<file path="src/rtl/if_fetch_stage_pkg.sv">
// Shared definitions for the IF stage: FSM state type, NOP encoding, PC step and default widths.
package if_fetch_stage_pkg;

  localparam int unsigned DEFAULT_PC_WIDTH    = 32;
  localparam int unsigned DEFAULT_INSTR_WIDTH = 32;

  localparam logic [31:0] NOP_INSTR = 32'h0000_0000;
  localparam int unsigned PC_INCR   = 4;

  typedef enum logic [1:0] {
    StFetch,
    StHold,
    StDrain
  } fetch_state_e;

endpackage

</file>
<file path="src/rtl/if_fetch_stage_if.sv">
// Instruction-memory request bundle: the fetch stage is master, the memory is slave.
interface if_fetch_stage_if
  import if_fetch_stage_pkg::*;
#(
  parameter int unsigned PC_WIDTH    = DEFAULT_PC_WIDTH,
  parameter int unsigned INSTR_WIDTH = DEFAULT_INSTR_WIDTH
);

  logic                   Imem_Req;
  logic [PC_WIDTH-1:0]    Imem_Addr;
  logic                   Imem_Ready;
  logic [INSTR_WIDTH-1:0] Imem_Data;

  modport master (
    output Imem_Req,
    output Imem_Addr,
    input  Imem_Ready,
    input  Imem_Data
  );

  modport slave (
    input  Imem_Req,
    input  Imem_Addr,
    output Imem_Ready,
    output Imem_Data
  );

endinterface

</file>
<file path="src/rtl/if_fetch_stage_if_id_reg.sv">
// IF/ID pipeline register with load / bubble / flush / hold controls.
module if_fetch_stage_if_id_reg
  import if_fetch_stage_pkg::*;
#(
  parameter int unsigned PC_WIDTH    = DEFAULT_PC_WIDTH,
  parameter int unsigned INSTR_WIDTH = DEFAULT_INSTR_WIDTH
) (
  input  logic                   clk,
  input  logic                   rst_n,
  input  logic                   load,
  input  logic                   bubble,
  input  logic                   flush,
  input  logic [PC_WIDTH-1:0]    pc,
  input  logic [INSTR_WIDTH-1:0] instr,
  output logic [PC_WIDTH-1:0]    IF_ID_PC,
  output logic [INSTR_WIDTH-1:0] IF_ID_Instr,
  output logic                   IF_ID_Valid
);

  // Bubble and flush both invalidate the slot but leave the PC field alone.
  always_ff @(posedge clk or negedge rst_n) begin
    if (!rst_n) begin
      IF_ID_PC    <= '0;
      IF_ID_Instr <= INSTR_WIDTH'(NOP_INSTR);
      IF_ID_Valid <= 1'b0;
    end else if (flush || bubble) begin
      IF_ID_Instr <= INSTR_WIDTH'(NOP_INSTR);
      IF_ID_Valid <= 1'b0;
    end else if (load) begin
      IF_ID_PC    <= pc;
      IF_ID_Instr <= instr;
      IF_ID_Valid <= 1'b1;
    end
  end

endmodule

</file>
<file path="src/rtl/if_fetch_stage.sv">
// Fetch stage: PC register, imem request FSM (FETCH/HOLD/DRAIN) and IF/ID register.
// Define IF_FETCH_STALL_CNT_EN to add saturating Stall_Cycles / Bubble_Cycles counters.
module if_fetch_stage
  import if_fetch_stage_pkg::*;
#(
  parameter int unsigned         PC_WIDTH    = DEFAULT_PC_WIDTH,
  parameter int unsigned         INSTR_WIDTH = DEFAULT_INSTR_WIDTH,
  parameter logic [PC_WIDTH-1:0] RESET_PC    = '0
) (
  input  logic                   clk,
  input  logic                   rst_n,
  input  logic                   PC_Write,
  input  logic                   IF_ID_Write,
  input  logic                   Flush,
  input  logic [PC_WIDTH-1:0]    Branch_Target,
  if_fetch_stage_if.master       imem,
  output logic [PC_WIDTH-1:0]    IF_ID_PC,
  output logic [INSTR_WIDTH-1:0] IF_ID_Instr,
  output logic                   IF_ID_Valid,
`ifdef IF_FETCH_STALL_CNT_EN
  output logic [31:0]            Stall_Cycles,
  output logic [31:0]            Bubble_Cycles,
`endif
  output logic                   Fetch_Busy
);

  fetch_state_e           state_q, state_d;
  logic [PC_WIDTH-1:0]    pc_q, pc_d;
  logic [PC_WIDTH-1:0]    tgt_q, tgt_d;
  logic [INSTR_WIDTH-1:0] buf_q, buf_d;
  logic                   req_q, req_d;

  logic                   advance;
  logic                   ready;
  logic                   ifid_load;
  logic                   ifid_bubble;
  logic                   fetch_bubble;
  logic [INSTR_WIDTH-1:0] ifid_instr;
  logic [PC_WIDTH-1:0]    pc_next;

  assign advance = PC_Write & IF_ID_Write;
  // Ready only counts once a request has actually been presented.
  assign ready   = req_q & imem.Imem_Ready;
  assign pc_next = pc_q + PC_WIDTH'(PC_INCR);

  always_comb begin
    state_d      = state_q;
    pc_d         = pc_q;
    tgt_d        = tgt_q;
    buf_d        = buf_q;
    ifid_load    = 1'b0;
    ifid_bubble  = 1'b0;
    fetch_bubble = 1'b0;
    ifid_instr   = imem.Imem_Data;
    unique case (state_q)
      StFetch: begin
        if (Flush) begin
          if (req_q && !imem.Imem_Ready) begin
            tgt_d   = Branch_Target;
            state_d = StDrain;
          end else begin
            pc_d = Branch_Target;
          end
        end else if (ready) begin
          if (advance) begin
            ifid_load = 1'b1;
            pc_d      = pc_next;
          end else begin
            buf_d   = imem.Imem_Data;
            state_d = StHold;
          end
        end else if (IF_ID_Write) begin
          ifid_bubble  = 1'b1;
          fetch_bubble = req_q;
        end
      end
      StHold: begin
        if (Flush) begin
          pc_d    = Branch_Target;
          state_d = StFetch;
        end else if (advance) begin
          ifid_load  = 1'b1;
          ifid_instr = buf_q;
          pc_d       = pc_next;
          state_d    = StFetch;
        end
      end
      StDrain: begin
        // Outstanding request to the old path completes and is thrown away.
        ifid_bubble = 1'b1;
        if (imem.Imem_Ready) begin
          pc_d    = Flush ? Branch_Target : tgt_q;
          state_d = StFetch;
        end else if (Flush) begin
          tgt_d = Branch_Target;
        end
      end
      default: state_d = StFetch;
    endcase
    req_d = (state_d != StHold);
  end

  always_ff @(posedge clk or negedge rst_n) begin
    if (!rst_n) begin
      state_q <= StFetch;
      pc_q    <= RESET_PC;
      tgt_q   <= '0;
      buf_q   <= INSTR_WIDTH'(NOP_INSTR);
      req_q   <= 1'b0;
    end else begin
      state_q <= state_d;
      pc_q    <= pc_d;
      tgt_q   <= tgt_d;
      buf_q   <= buf_d;
      req_q   <= req_d;
    end
  end

  // PC is not updated while a request is pending, so it doubles as the held address.
  assign imem.Imem_Req  = req_q;
  assign imem.Imem_Addr = pc_q;
  assign Fetch_Busy     = req_q & ~imem.Imem_Ready;

  if_fetch_stage_if_id_reg #(
    .PC_WIDTH    (PC_WIDTH),
    .INSTR_WIDTH (INSTR_WIDTH)
  ) u_if_id_reg (
    .clk         (clk),
    .rst_n       (rst_n),
    .load        (ifid_load),
    .bubble      (ifid_bubble),
    .flush       (Flush),
    .pc          (pc_q),
    .instr       (ifid_instr),
    .IF_ID_PC    (IF_ID_PC),
    .IF_ID_Instr (IF_ID_Instr),
    .IF_ID_Valid (IF_ID_Valid)
  );

`ifdef IF_FETCH_STALL_CNT_EN
  logic [31:0] stall_cnt_q, bubble_cnt_q;

  always_ff @(posedge clk or negedge rst_n) begin
    if (!rst_n) begin
      stall_cnt_q  <= '0;
      bubble_cnt_q <= '0;
    end else begin
      if (!advance && !Flush && stall_cnt_q != '1) begin
        stall_cnt_q <= stall_cnt_q + 32'd1;
      end
      if (fetch_bubble && bubble_cnt_q != '1) begin
        bubble_cnt_q <= bubble_cnt_q + 32'd1;
      end
    end
  end

  assign Stall_Cycles  = stall_cnt_q;
  assign Bubble_Cycles = bubble_cnt_q;
`endif

endmodule

</file>
<file path="src/flat_wrapper.sv">
// flat-port wrapper written by rule: the top's interface ports become plain ports
module if_fetch_stage_flat import if_fetch_stage_pkg::*;
#(
  parameter int unsigned         PC_WIDTH    = DEFAULT_PC_WIDTH,
  parameter int unsigned         INSTR_WIDTH = DEFAULT_INSTR_WIDTH,
  parameter logic [PC_WIDTH-1:0] RESET_PC    = '0
)
  (clk, rst_n, PC_Write, IF_ID_Write, Flush, Branch_Target, IF_ID_PC, IF_ID_Instr, IF_ID_Valid, Fetch_Busy, imem_Imem_Req, imem_Imem_Addr, imem_Imem_Ready, imem_Imem_Data);
  if_fetch_stage_if #(.PC_WIDTH(PC_WIDTH), .INSTR_WIDTH(INSTR_WIDTH)) imem_i ();
  input  logic clk;
  input  logic rst_n;
  input  logic PC_Write;
  input  logic IF_ID_Write;
  input  logic Flush;
  input  logic [PC_WIDTH-1:0] Branch_Target;
  output logic [PC_WIDTH-1:0] IF_ID_PC;
  output logic [INSTR_WIDTH-1:0] IF_ID_Instr;
  output logic IF_ID_Valid;
  output logic Fetch_Busy;
  output wire logic [$bits(imem_i.Imem_Req)-1:0] imem_Imem_Req;
  output wire logic [$bits(imem_i.Imem_Addr)-1:0] imem_Imem_Addr;
  input wire logic [$bits(imem_i.Imem_Ready)-1:0] imem_Imem_Ready;
  input wire logic [$bits(imem_i.Imem_Data)-1:0] imem_Imem_Data;
  assign imem_Imem_Req = imem_i.Imem_Req;
  assign imem_Imem_Addr = imem_i.Imem_Addr;
  assign imem_i.Imem_Ready = imem_Imem_Ready;
  assign imem_i.Imem_Data = imem_Imem_Data;
  if_fetch_stage #(.PC_WIDTH(PC_WIDTH), .INSTR_WIDTH(INSTR_WIDTH), .RESET_PC(RESET_PC)) u_core (.clk(clk), .rst_n(rst_n), .PC_Write(PC_Write), .IF_ID_Write(IF_ID_Write), .Flush(Flush), .Branch_Target(Branch_Target), .imem(imem_i), .IF_ID_PC(IF_ID_PC), .IF_ID_Instr(IF_ID_Instr), .IF_ID_Valid(IF_ID_Valid), .Fetch_Busy(Fetch_Busy));
endmodule
</file>
<file path="config.mk">
export PLATFORM = ihp-sg13g2
export DESIGN_NAME = if_fetch_stage_flat
export DESIGN_NICKNAME = d
export VERILOG_FILES = /design/src/rtl/if_fetch_stage_pkg.sv /design/src/rtl/if_fetch_stage_if.sv /design/src/rtl/if_fetch_stage_if_id_reg.sv /design/src/rtl/if_fetch_stage.sv /design/src/flat_wrapper.sv
export SDC_FILE = /design/constraint.sdc
export NUM_CORES = 1
export LEC_CHECK = 0
export BUFFER_PORTS_ARGS = -buffer_cell sg13g2_buf_2
export CAP_MARGIN = 25
export CORE_MARGIN = 20
export CORE_UTILIZATION = 55
export DETAILED_ROUTE_END_ITERATION = 16
export PLACE_DENSITY_LB_ADDON = 0.08
export RECOVER_POWER = 25
export SLEW_MARGIN = 20
export SYNTH_ARGS = -nofsm -noshare
export SYNTH_HDL_FRONTEND = slang
export SYNTH_SLANG_ARGS = --single-unit
</file>
<file path="constraint.sdc">
create_clock -name clk -period 3.75 [get_ports clk]
set_input_delay 0.5625 -clock clk [delete_from_list [all_inputs] [get_ports clk]]
set_output_delay 0.5625 -clock clk [all_outputs]
set_load 0.05 [all_outputs]
</file>
# After elaboration in Yosys (flattened, before gate mapping)
# Cells that the tools add are included.
[word_totals]
register_bits = 164
in_bits = 70
n_memories = 0
ramBits = 0
output_inout_bits = 99
elab_cells = 71
latch_bits = 0
rom_bits = 0
[op_classes]
shifts = 0
addsub = 1
order_cmp = 0
n_mux = 36
n_mul = 0
div = 0
reduce_logical = 11
bitwise = 6
n_eq_ne = 9
[op_table]
columns = ["op", "count"]
rows = [
  ["$mux 32", 15],
  ["$pmux 32 s3", 1],
  ["$pmux 32 s2", 1],
  ["$add 32x3->32 const B", 1],
  ["$mux 2", 7],
  ["$mux 1", 9],
  ["$reduce_and 4->1", 2],
  ["$ne 2x2->1 const B", 3],
  ["$pmux 2 s3", 1],
  ["$ne 2x1->1 const B", 2],
  ["$pmux 1 s2", 2],
  ["$reduce_bool 2->1", 2],
  ["$and 1x1->1", 3],
  ["$ne 3x2->1 const B", 1],
  ["$ne 3x3->1 const B", 1],
  ["$not 1->1", 3],
  ["$reduce_and 3->1", 1],
  ["$reduce_bool 3->1", 1],
  ["$eq 2x1->1 const B", 1],
  ["$eq 2x2->1 const B", 1],
  ["$logic_not 2->1", 1],
  ["$reduce_and 2->1", 1],
  ["$logic_and 1x1->1", 1],
  ["$logic_not 1->1", 1],
  ["$logic_or 1x1->1", 1],
]

# Longest topological paths before layout
# Gate-level depths: netlist of the first run.
[depth]
ltp_word = 7
ltp_mapped = 9
depth_no_buf = 5

# Modules after synthesis
# From an unflattened synthesis of the first run, not the netlist that was laid out.
[hier_totals]
hier_cells = 765
hier_area_um2 = 14777.6
[modules_own_cells]
columns = ["module", "cells_per_inst", "instances", "area_per_inst_um2", "seq_area_each_um2"]
rows = [
  ["if_fetch_stage", 552, 1, 9969.4, 4849.9],
  ["if_fetch_stage_if_id_reg", 213, 1, 4808.2, 3184.3],
]

# Least setup slack after synthesis of the first run
# Ideal clock, no wire load.
[synth_path]
kind = "input-to-reg"
start = "in Flush"
end = "reg u_core.u_if_id_reg.IF_ID_PC[16]"
arrival_ns = 1.347
stages = 6
setup_time_ns = 0.124
setup_slack_ns = 2.279
path_buffers = 3
required_time_ns = 3.626
cell_sequence = "or2_1 -> buf_1 -> nor3_2 -> buf_2 -> buf_2 -> mux2_1"
[synth_via]
elab_chain_len = 5
word_cells_on_any_way = 8
cone_classes = "5 x mux; 1 x bitwise; 2 x reduce/logical"
[synth_lines]
columns = ["item", "line", "rtl"]
rows = [
  ["from (decl)", "flat_wrapper.sv:14", "input logic Flush;"],
  ["$mux 1", "if_fetch_stage.sv:57", "if (Flush) begin"],
  ["$pmux 1 s2", "if_fetch_stage.sv:55", "unique case (state_q)"],
  ["$logic_or 1x1->1", "if_fetch_stage_if_id_reg.sv:26", "end else if (flush || bubble) begin"],
  ["$not 1->1 (no source line)", "n/a", ""],
  ["$reduce_and 2->1 (no source line) (*)", "n/a", ""],
  ["to (signal assigned)", "if_fetch_stage_if_id_reg.sv:30", "IF_ID_PC <= pc;"],
  ["to (decl)", "if_fetch_stage_if_id_reg.sv:15", "output logic [PC_WIDTH-1:0] IF_ID_PC,"],
]
# Mark *: on every way between the ends. The rest lies on a longest branch, timed or not.
# A chain may end at the register's enable or synchronous reset.

# Worst setup path after layout of the first run
[layout_path]
start = "in Flush"
end = "reg u_core.tgt_q[15]"
[layout_via]
elab_chain_len = 3
word_cells_on_any_way = 5
cone_classes = "1 x eq/ne; 3 x mux; 1 x reduce/logical"
[layout_lines]
columns = ["item", "line", "rtl"]
rows = [
  ["$mux 32 (2 in a row)", "n/a", ""],
  ["$pmux 32 s2", "n/a", ""],
  ["to (signal assigned)", "if_fetch_stage.sv:113", "tgt_q <= tgt_d;"],
  ["to (decl)", "if_fetch_stage.sv:29", "logic [PC_WIDTH-1:0] tgt_q, tgt_d;"],
]
# Several ways; a longest one is shown, not always the timed one. The select of a mux whose other input is x is not followed.

==> results of run 1 <==
[worst max-delay path: stages]
cell	delay, ns
buf_2	0.08
buf_1	0.14
buf_1	0.14
nor2_1	0.16
nand2b_1	0.20
buf_1	0.24
buf_1	0.25
buf_1	0.25
mux2_1	0.21
[routing by layer]
metal	vias to the layer above	GRT usage, %
Metal5	-	0
Metal3	137	15.9
Metal4	2	0
Metal2	2949	23.5
Metal1	3178	-
[layout by cell type, fill, tap and decap left out, types with 3 or more instances in the layout]
cell,netlist,final
buf_1,28,88
and3_1,12,12
buf_16,0,16
and2_1,9,9
mux2_1,128,128
nor2_1,25,25
nor4_1,12,12
nor4_2,3,3
a22oi_1,42,42
buf_2,24,168
dfrbpq_1,164,164
a221oi_1,19,19
inv_1,44,48
a21oi_1,30,30
a21o_1,7,7
nand3_1,14,14
or4_1,3,3
nand2b_1,9,9
nor2b_1,22,22
nand4_1,16,16
o21ai_1,49,49
buf_8,5,33
nand2_1,19,19
nor3_1,11,12
[flip-flops by register name, indices dropped and copies added, names as in the netlist]
name / cells
u_core.imem.Imem_Addr: 32
u_core.u_if_id_reg.IF_ID_Instr: 32
u_core.u_if_id_reg.IF_ID_Valid: 1
u_core.state_q: 2
u_core.buf_q: 32
u_core.tgt_q: 32
u_core.u_if_id_reg.IF_ID_PC: 32
u_core.imem.Imem_Req: 1
[power by group]
| part | internal (mW) | switching (mW) | total, mW |
|---|---|---|---|
| Clock | 1.27 | 0.571 | 1.84 |
| Sequential | 2.98 | 0.227 | 3.21 |
| Combinational | 0.455 | 0.789 | 1.24 |
[path summary, 6_finish.rpt]
path                                                              from                                       endpoint  cells after the start
min in group asynchronous                                        rst_n                   u_core.buf_q[10]$_DFFE_PN0P_                      1
max                                                              Flush                   u_core.tgt_q[15]$_DFFE_PN0P_                      9
max in group asynchronous                                        rst_n                   u_core.tgt_q[12]$_DFFE_PN0P_                      5
max reg2reg                                u_core.state_q[1]$_DFF_PN0_  u_core.u_if_id_reg.IF_ID_Instr[5]$_DFFE_PN0P_                      9
min                        u_core.u_if_id_reg.IF_ID_PC[30]$_DFFE_PN0P_    u_core.u_if_id_reg.IF_ID_PC[30]$_DFFE_PN0P_                      2
min reg2reg                u_core.u_if_id_reg.IF_ID_PC[30]$_DFFE_PN0P_    u_core.u_if_id_reg.IF_ID_PC[30]$_DFFE_PN0P_                      2
[final cells by class]
type	instances	area (um^2)	share of cell area (%)
multi-input cells	438	5440	31.2
flip-flops and latches	164	8030	46.2
clock buffers	49	1500	8.65
inverters	44	240	1.38
clock inverters	4	21.8	0.125
repair buffers	256	2160	12.4
[cells by family (layout without fill, tap and decap cells)]
logic type      after synthesis  count (layout)  share of synthesized area, %
flops                       164             164                          55.9
compound gates              147             147                          10.7
mux                         128             128                          16.2
buf+inv                     109             353                          6.22
simple gates                163             163                          11.0
[stage by stage]
step,worst slack [ns],instance area (um^2),hold WS [ns],cells,util (%)
2_1_floorplan,2.28,14400,0.297,711,-
3_3_place_gp,1.48,15900,0.295,902,62.0
3_5_place_dp,1.39,15900,0.303,902,62.0
4_1_cts,1.78,17400,0.306,955,68.0
5_1_grt,1.62,17400,0.323,955,67.9
6_report,1.74,17400,0.301,955,67.9
==> results.ini, run 1 <==
[critical_path]
cp.required_ns=4.00
arrival_ns=2.26
start_kind=primary input
crit_fanout=8
critPathKind=in2reg
r2r_slack_ns=1.77
endpoint_kind=register

[final_layout]
n_fill_cell=1176
area_growth_pct=21.1
drive_gt1_share_pct=23.2
n_antenna_cell=0
nNetsFinal=1023

[global_routing]
grt_max_degree=17
gr-total-overflow=0
grt_pass1_vias=6648
grt_usage_pct=9.64
antenna_found_initial=0
grt_first_pass_wirelength_um=45800

[timing]
finalClockSkew_ns=0.00923
finalCriticalPeriod_ns=2.01
relSlewSlack_pct=76.7
rsz0062_at_grt=false
fanout_violations=1
slew_viol_final=0
fmax_mhz=497
fin_setup_tns_ns=0
fin_crit_sh_pct=53.6
worst_pin_slew_ns=0.584
hold_viol=0
setup_viol=0

[clocking]
root_buffer=buf_8
postCtsHoldBufs=0
cts_buffer_depth=3
post-cts-setup-buffers=0
cts_tree=done
clk_pin_slew_worst_paths_ns=0.03
numCtsBuffers=49
numClockSinks=164
cts_htree_levels=5
cts_resized=0
clock_latency_ns=0.37

[synthesis]
synth_top_area_cell=dfrbpq_1
synth_seq_cells=164
yosysMostFrequentCell=dfrbpq_1
synth_flop_cell=dfrbpq_1
synthTopCellsByCount=dfrbpq_1, mux2_1, o21ai_1, inv_1, a22oi_1
synthTopCellsByArea=dfrbpq_1, mux2_1, a22oi_1
syn_area_um2=14400
syn-num-nets=781
yosysTopAreaCellShare_pct=55.9
synthesis.instances=711
postSynthAreaPerCell_um2=20.2
ys_seq_area_share_pct=55.9
ys_warn_count=1
synth_cell_types=30

[place]
hpwl_um=23100
numPortBuffers=168
gp_congestion=0.559

[detailed_routing]
routed_via_density=6.56
highest_layer=Metal5
drcViolationCount=0
dr_wl_metal4_um=606
wl_per_cell_um=31.1
routed_wl_um=29700
wirelength_metal2_um=15400
wl_metal3_um=13600
drtIter0Drc=342
vias=6266
firstDrtPassIters=4
antenna_left=0

[die]
start_util_pct=56.1
die_w_um=202
num_rows=42
coreArea_um2=25600
ios=169
die_area_um2=40700
die_height_um=202
n_tap_cell=0

[status]
status=finished, violations left
violations=fanout limit

[power_and_ir_drop]
leakagePower_nw=646
vdd_drop_max_uv=7250
finalPower_mw=6.29
p_per_area_nw_per_um2=362

[worst_hold_path]
min_path_type=reg2reg

[flow_run]
max_cap_violations=0

Power figures use the tool's default switching activity.
==> inputs of run 2 (changes only) <==
clock period = 1.95 ns   (was 3.75 ns; I/O delays follow)
==> run 2 against run 1 <==
The run still ends with fanout limit unresolved. Core utilization up 0.75 points. Clock-buffer cell count unchanged. Worst hold slack worse by 0.19 ns. Highest routed layer unchanged.
==> results.ini, run 2 (synthesized netlist as in run 1, its figures left out) <==
[timing]
finalCriticalPeriod_ns=1.64
hold_viol=0
fanout_violations=1
fin_crit_sh_pct=84.3
worst_pin_slew_ns=0.410
setup_viol=0
finalClockSkew_ns=0.00987
setup_slack_ns=0.306
slew_viol_final=0
relSlewSlack_pct=83.7
rsz0062_at_grt=false
fin_setup_tns_ns=0
fmax_mhz=608

[detailed_routing]
routed_wl_um=30800
antenna_left=0
routed_via_density=6.57
drcViolationCount=0
firstDrtPassIters=4
vias=6402
drtIter0Drc=399
wl_per_cell_um=31.6

[power_and_ir_drop]
p_sw_mw=3.08
swShare_pct=25.4
p_clk_share_pct=29.2
power_frac_comb_pct=19.9
p_int_mw=9.06
leakagePower_nw=637
p_per_area_nw_per_um2=690
p_seq_share_pct=50.9
finalPower_mw=12.1
vdd_drop_max_uv=12400

[critical_path]
cpMostUsedCell=nand3_1
max_stage_delay_ns=0.37
critPathKind=reg2reg
path_cells=nand3_1 > nor4_2 > buf_1 > nand3_1 > or4_1 > nand4_1
crit_fanout=8
cp.required_ns=2.19
cp_slowest_cell=nor4_2
arrival_ns=1.89
reg2reg_from=u_core.imem.Imem_Addr[6]$_DFFE_PN0P_
endpoint_kind=register
start_kind=register
worstSetupStartpoint=u_core.imem.Imem_Addr[6]$_DFFE_PN0P_

[clocking]
numClockSinks=164
cts_buffer_depth=3
postCtsHoldBufs=0
cts_tree=done
root_buffer=buf_8
cts_resized=0
clock_latency_ns=0.37
post-cts-setup-buffers=0
cts_htree_levels=5
clk_pin_slew_worst_paths_ns=0.03
numCtsBuffers=49

[worst_hold_path]
min_from=imem_Imem_Ready
min_path_type=in2reg

[global_routing]
gr-total-overflow=0
grt_busiest_layer=Metal2
grtUsagemetal2_pct=24.3
grt_pass1_vias=6772
grt_usage_pct=10.0
metal4_usage_pct=0.129
grt_first_pass_wirelength_um=47400
antenna_found_initial=0
grt_max_degree=17
grt_util_metal3_pct=16.5

[die]
start_util_pct=56.1
num_rows=42
die_w_um=202
die_area_um2=40700
die_height_um=202
n_tap_cell=0
ios=169
coreArea_um2=25600

[final_layout]
area_growth_pct=22.4
nNetsFinal=1043
n_fill_cell=1177
final_common_cell=buf_2
finalNonFillerCells=975
n_antenna_cell=0
drive_gt1_share_pct=23.7
final_util_pct=68.7
layout_common_cells=buf_2, dfrbpq_1, mux2_1

[status]
violations=fanout limit
status=finished, violations left

[flow_run]
max_cap_violations=0

[place]
dp.cells=922
hpwl_um=23800
gp_congestion=0.565
numPortBuffers=168
post-place-ws_ns=0.287

==> run 2: final cells by class <==
| class | instances | area (um^2) | area share (%) |
|---|---|---|---|
| Clock inverter | 4 | 21.8 | 0.124 |
| Multi-Input combinational cell | 438 | 5440 | 30.9 |
| Timing Repair Buffer | 276 | 2350 | 13.3 |
| Sequential cell | 164 | 8030 | 45.7 |
| Inverter | 44 | 240 | 1.36 |
| Clock buffer | 49 | 1500 | 8.55 |
==> run 2: metal layers <==
layer / wire length (um) / vias up
Metal1: - / 3217
Metal5: 35 / -
Metal3: 14400 / 156
Metal4: 839 / 2
Metal2: 15500 / 3027
==> run 2: worst paths after layout <==
check	endpoint	cells after the start	slack, ns
setup / recovery	u_core.imem.Imem_Addr[28]$_DFFE_PN0P_	6	0.31
hold / removal	u_core.state_q[1]$_DFF_PN0_	2	0.12
setup reg to reg	u_core.imem.Imem_Addr[28]$_DFFE_PN0P_	6	0.31
hold reg to reg	u_core.imem.Imem_Addr[1]$_DFFE_PN0P_	2	0.30
max in group asynchronous	u_core.u_if_id_reg.IF_ID_PC[29]$_DFFE_PN0P_	4	1.05
min in group asynchronous	u_core.buf_q[0]$_DFFE_PN0P_	2	0.44
==> run 2: power groups by stage <==
stage	Clock, mW	Sequential [mW]	Combinational [mW]
final	3.54	6.18	2.42
after detailed placement	0	6.22	2.43
after CTS	3.57	6.19	2.44
after global placement	0	6.18	2.40
after floorplan	0	6.92	0.923
after global routing	3.73	6.27	2.57
==> run 2: worst max-delay path: cells and delay by family (launching register included) <==
family | cells | cell delay (ns)
flip-flops | 1 | 0.25
buffers and inverters | 1 | 0.18
AND/OR/NAND/NOR | 5 | 1.09
==> run 2: stage by stage <==
step                      area (um^2)  hold slack [ns]
after floorplan                 14400            0.297
after global placement          16100            0.296
after detailed placement        16100            0.293
after CTS                       17600           0.0965
after global routing            17600           0.0904
final                           17600            0.115
==> inputs of run 3 (changes only) <==
ABC_AREA = 1   (was not set)
CORE_UTILIZATION = 50   (was 55)
clock period = 1.5 ns   (was 1.95 ns; I/O delays follow)
==> run 3 against run 2 <==
The flow finishes with violations (fanout limit, setup timing). Clock power rose by 31%. Maximum frequency fell by 26%. Non-clock buffer count rose by 80. Global-route usage fell by 0.28 points. Die area rose by 5.9%. First-iteration DRC count fell by 12%. Sequential power rose by 25%.
==> results.ini, run 3 <==
[power_and_ir_drop]
leakagePower_nw=682
vdd_drop_max_uv=12000
p_per_area_nw_per_um2=861
finalPower_mw=15.7

[detailed_routing]
wl_metal3_um=14700
drtIter0Drc=351
drcViolationCount=0
routed_wl_um=31300
routed_via_density=5.83
vias=7006
wl_per_cell_um=26.0
firstDrtPassIters=5
antenna_left=0
dr_wl_metal4_um=547
wirelength_metal2_um=16000

[clocking]
root_buffer=buf_8
cts_buffer_depth=3
cts_htree_levels=5
numCtsBuffers=49
cts_tree=done
clk_pin_slew_worst_paths_ns=0.03
postCtsHoldBufs=0
numClockSinks=164
clock_latency_ns=0.37

[synthesis]
postSynthAreaPerCell_um2=16.6
synth_flop_cell=dfrbpq_1
synth_top_area_cell=dfrbpq_1
yosysTopAreaCellShare_pct=57.3
synth_seq_cells=164
synthesis.instances=843
yosysMostFrequentCell=dfrbpq_1
synth_cell_types=20
syn_area_um2=14000
syn-num-nets=913
synthTopCellsByArea=dfrbpq_1, o21ai_1, nand2_1
ys_seq_area_share_pct=57.3
synthTopCellsByCount=dfrbpq_1, nand2_1, o21ai_1, inv_1, buf_1
ys_warn_count=1

[die]
die_w_um=208
num_rows=43
die_height_um=208
coreArea_um2=27200
start_util_pct=51.7
n_tap_cell=0
ios=169
die_area_um2=43100

[worst_hold_path]
min_path_type=in2reg

[timing]
finalClockSkew_ns=0.00548
hold_viol=0
rsz0062_at_grt=true
slew_viol_final=0
setup_viol=18
worst_pin_slew_ns=0.246
finalCriticalPeriod_ns=2.22
fin_crit_sh_pct=148
fanout_violations=1
relSlewSlack_pct=90.2
setup_slack_ns=-0.717
fmax_mhz=451

[critical_path]
crit_family=simple AND/OR/NAND/NOR gates
max_stage_delay_ns=0.19
cpMostUsedCell=nor3_2
path_buf_inv=2
crit_fanout=4
cp_slowest_cell=dfrbpq_2
critPathKind=reg2reg
path_cells=nand3_1 > nor3_2 > buf_1 > nand4_1 > nor3_2 > nand4_1 > buf_2 > nor3_2 > nand4_1 > nor3_2 > nand4_1 > nor3_2 > nand3_1 > nand2_1 > nand2_1 > nand2_2 > a21oi_2
cp.required_ns=1.75
endpoint_kind=register
start_kind=register
arrival_ns=2.47

[final_layout]
drive_gt1_share_pct=22.1
area_growth_pct=30.1
nNetsFinal=1268
n_fill_cell=1358
n_antenna_cell=0
layout_common_cells=buf_2, buf_1, dfrbpq_1
final_common_cell=buf_2
final_area_um2=18300

[place]
gp_congestion=0.545
numPortBuffers=168
hpwl_um=23800
postPlaceCellArea_um2=16500

[global_routing]
grt_max_degree=17
grt_usage_pct=9.73
antenna_found_initial=0
grt_first_pass_wirelength_um=48300
gr-total-overflow=0
grt_pass1_vias=7351

[flow_run]
max_cap_violations=0

[status]
status=finished, violations left
violations=fanout limit, setup timing

## run 3: cell types whose count changed after synthesis, moves of 15 or more
cell | before | now
o21ai_1 | 49 | 131
inv_1 | 44 | 86
nand3_1 | 14 | 29
nand2b_1 | 9 | 28
nor2b_1 | 22 | 7
nand2_1 | 19 | 143
buf_1 | 28 | 51
mux2_1 | 128 | 34
nor2_1 | 25 | 48
buf_2 | 24 | 0
## run 3: through the flow
step | TNS, ns | cells | hold WS (ns) | utilization (%) | setup slack [ns]
global placement | -5.61 | 1128 | 0.277 | 60.9 | -0.653
detailed placement | -6.64 | 1128 | 0.281 | 60.9 | -0.729
finish | -8.09 | 1201 | 0.0372 | 67.2 | -0.717
CTS | -8.83 | 1209 | 0.0264 | 67.3 | -0.700
global route | -10.76 | 1201 | 0.0247 | 67.2 | -0.918
floorplan | -8.14 | 843 | 0.282 | - | -0.897
## run 3: routing by layer
metal / GRT usage, % / part of all wire, %
Metal2: 23.3 / 51
Metal3: 16.3 / 47
Metal4: 0.0312 / 1.7
Metal5: 0 / 0
## run 3: power breakdown
group / switching, mW / total, mW / internal (mW)
Combinational: 2.26 / 3.34 / 1.08
Clock: 1.46 / 4.64 / 3.18
Sequential: 0.367 / 7.74 / 7.37
Total: 4.09 / 15.7 / 11.6
## run 3: final cells by class
cell class | count | area [um^2] | area share [%]
multi-input cells | 541 | 5170 | 28.3
clock inverters | 4 | 21.8 | 0.119
inverters | 86 | 484 | 2.65
flip-flops and latches | 164 | 8040 | 44.1
clock buffers | 50 | 1510 | 8.28
repair buffers | 356 | 3030 | 16.6
## run 3: worst reg2reg max path: stages (launching register included)
cell and delay, ns:
dfrbpq_2 0.19, nand3_1 0.15, nor3_2 0.14, buf_1 0.09, nand4_1 0.15, nor3_2 0.12, nand4_1 0.12, buf_2 0.11
nor3_2 0.09, nand4_1 0.17, nor3_2 0.13, nand4_1 0.16, nor3_2 0.17, nand3_1 0.12, nand2_1 0.05, nand2_1 0.06
nand2_2 0.04, a21oi_2 0.05
## run 3: kinds of logic after synthesis
family | synth area share, %
simple gates | 15.2
compound gates | 17.0
flops | 57.3
buf+inv | 6.14
mux | 4.40
## run 3: repair_timing
item / CTS / global route
resized for setup: 8 / 16
setup buffers: 27 / 10
endpoints found under the setup margin: 15 / 22
pin swaps: 10 / 17
## run 3: path summary, 6_finish.rpt
kind	startpoint	endpoint	slack, ns	depth (start not counted)
worst max-delay path	u_core.imem.Imem_Addr[4]$_DFFE_PN0P_	u_core.imem.Imem_Addr[31]$_DFFE_PN0P_	-0.72	17
worst min-delay path	imem_Imem_Ready	u_core.state_q[1]$_DFF_PN0_	0.04	2
worst max register to register	u_core.imem.Imem_Addr[4]$_DFFE_PN0P_	u_core.imem.Imem_Addr[31]$_DFFE_PN0P_	-0.72	17
worst min register to register	u_core.u_if_id_reg.IF_ID_Instr[2]$_DFFE_PN0P_	u_core.u_if_id_reg.IF_ID_Instr[2]$_DFFE_PN0P_	0.29	2
max in group asynchronous	rst_n	u_core.buf_q[8]$_DFFE_PN0P_	0.71	4
min in group asynchronous	rst_n	u_core.tgt_q[14]$_DFFE_PN0P_	0.27	2
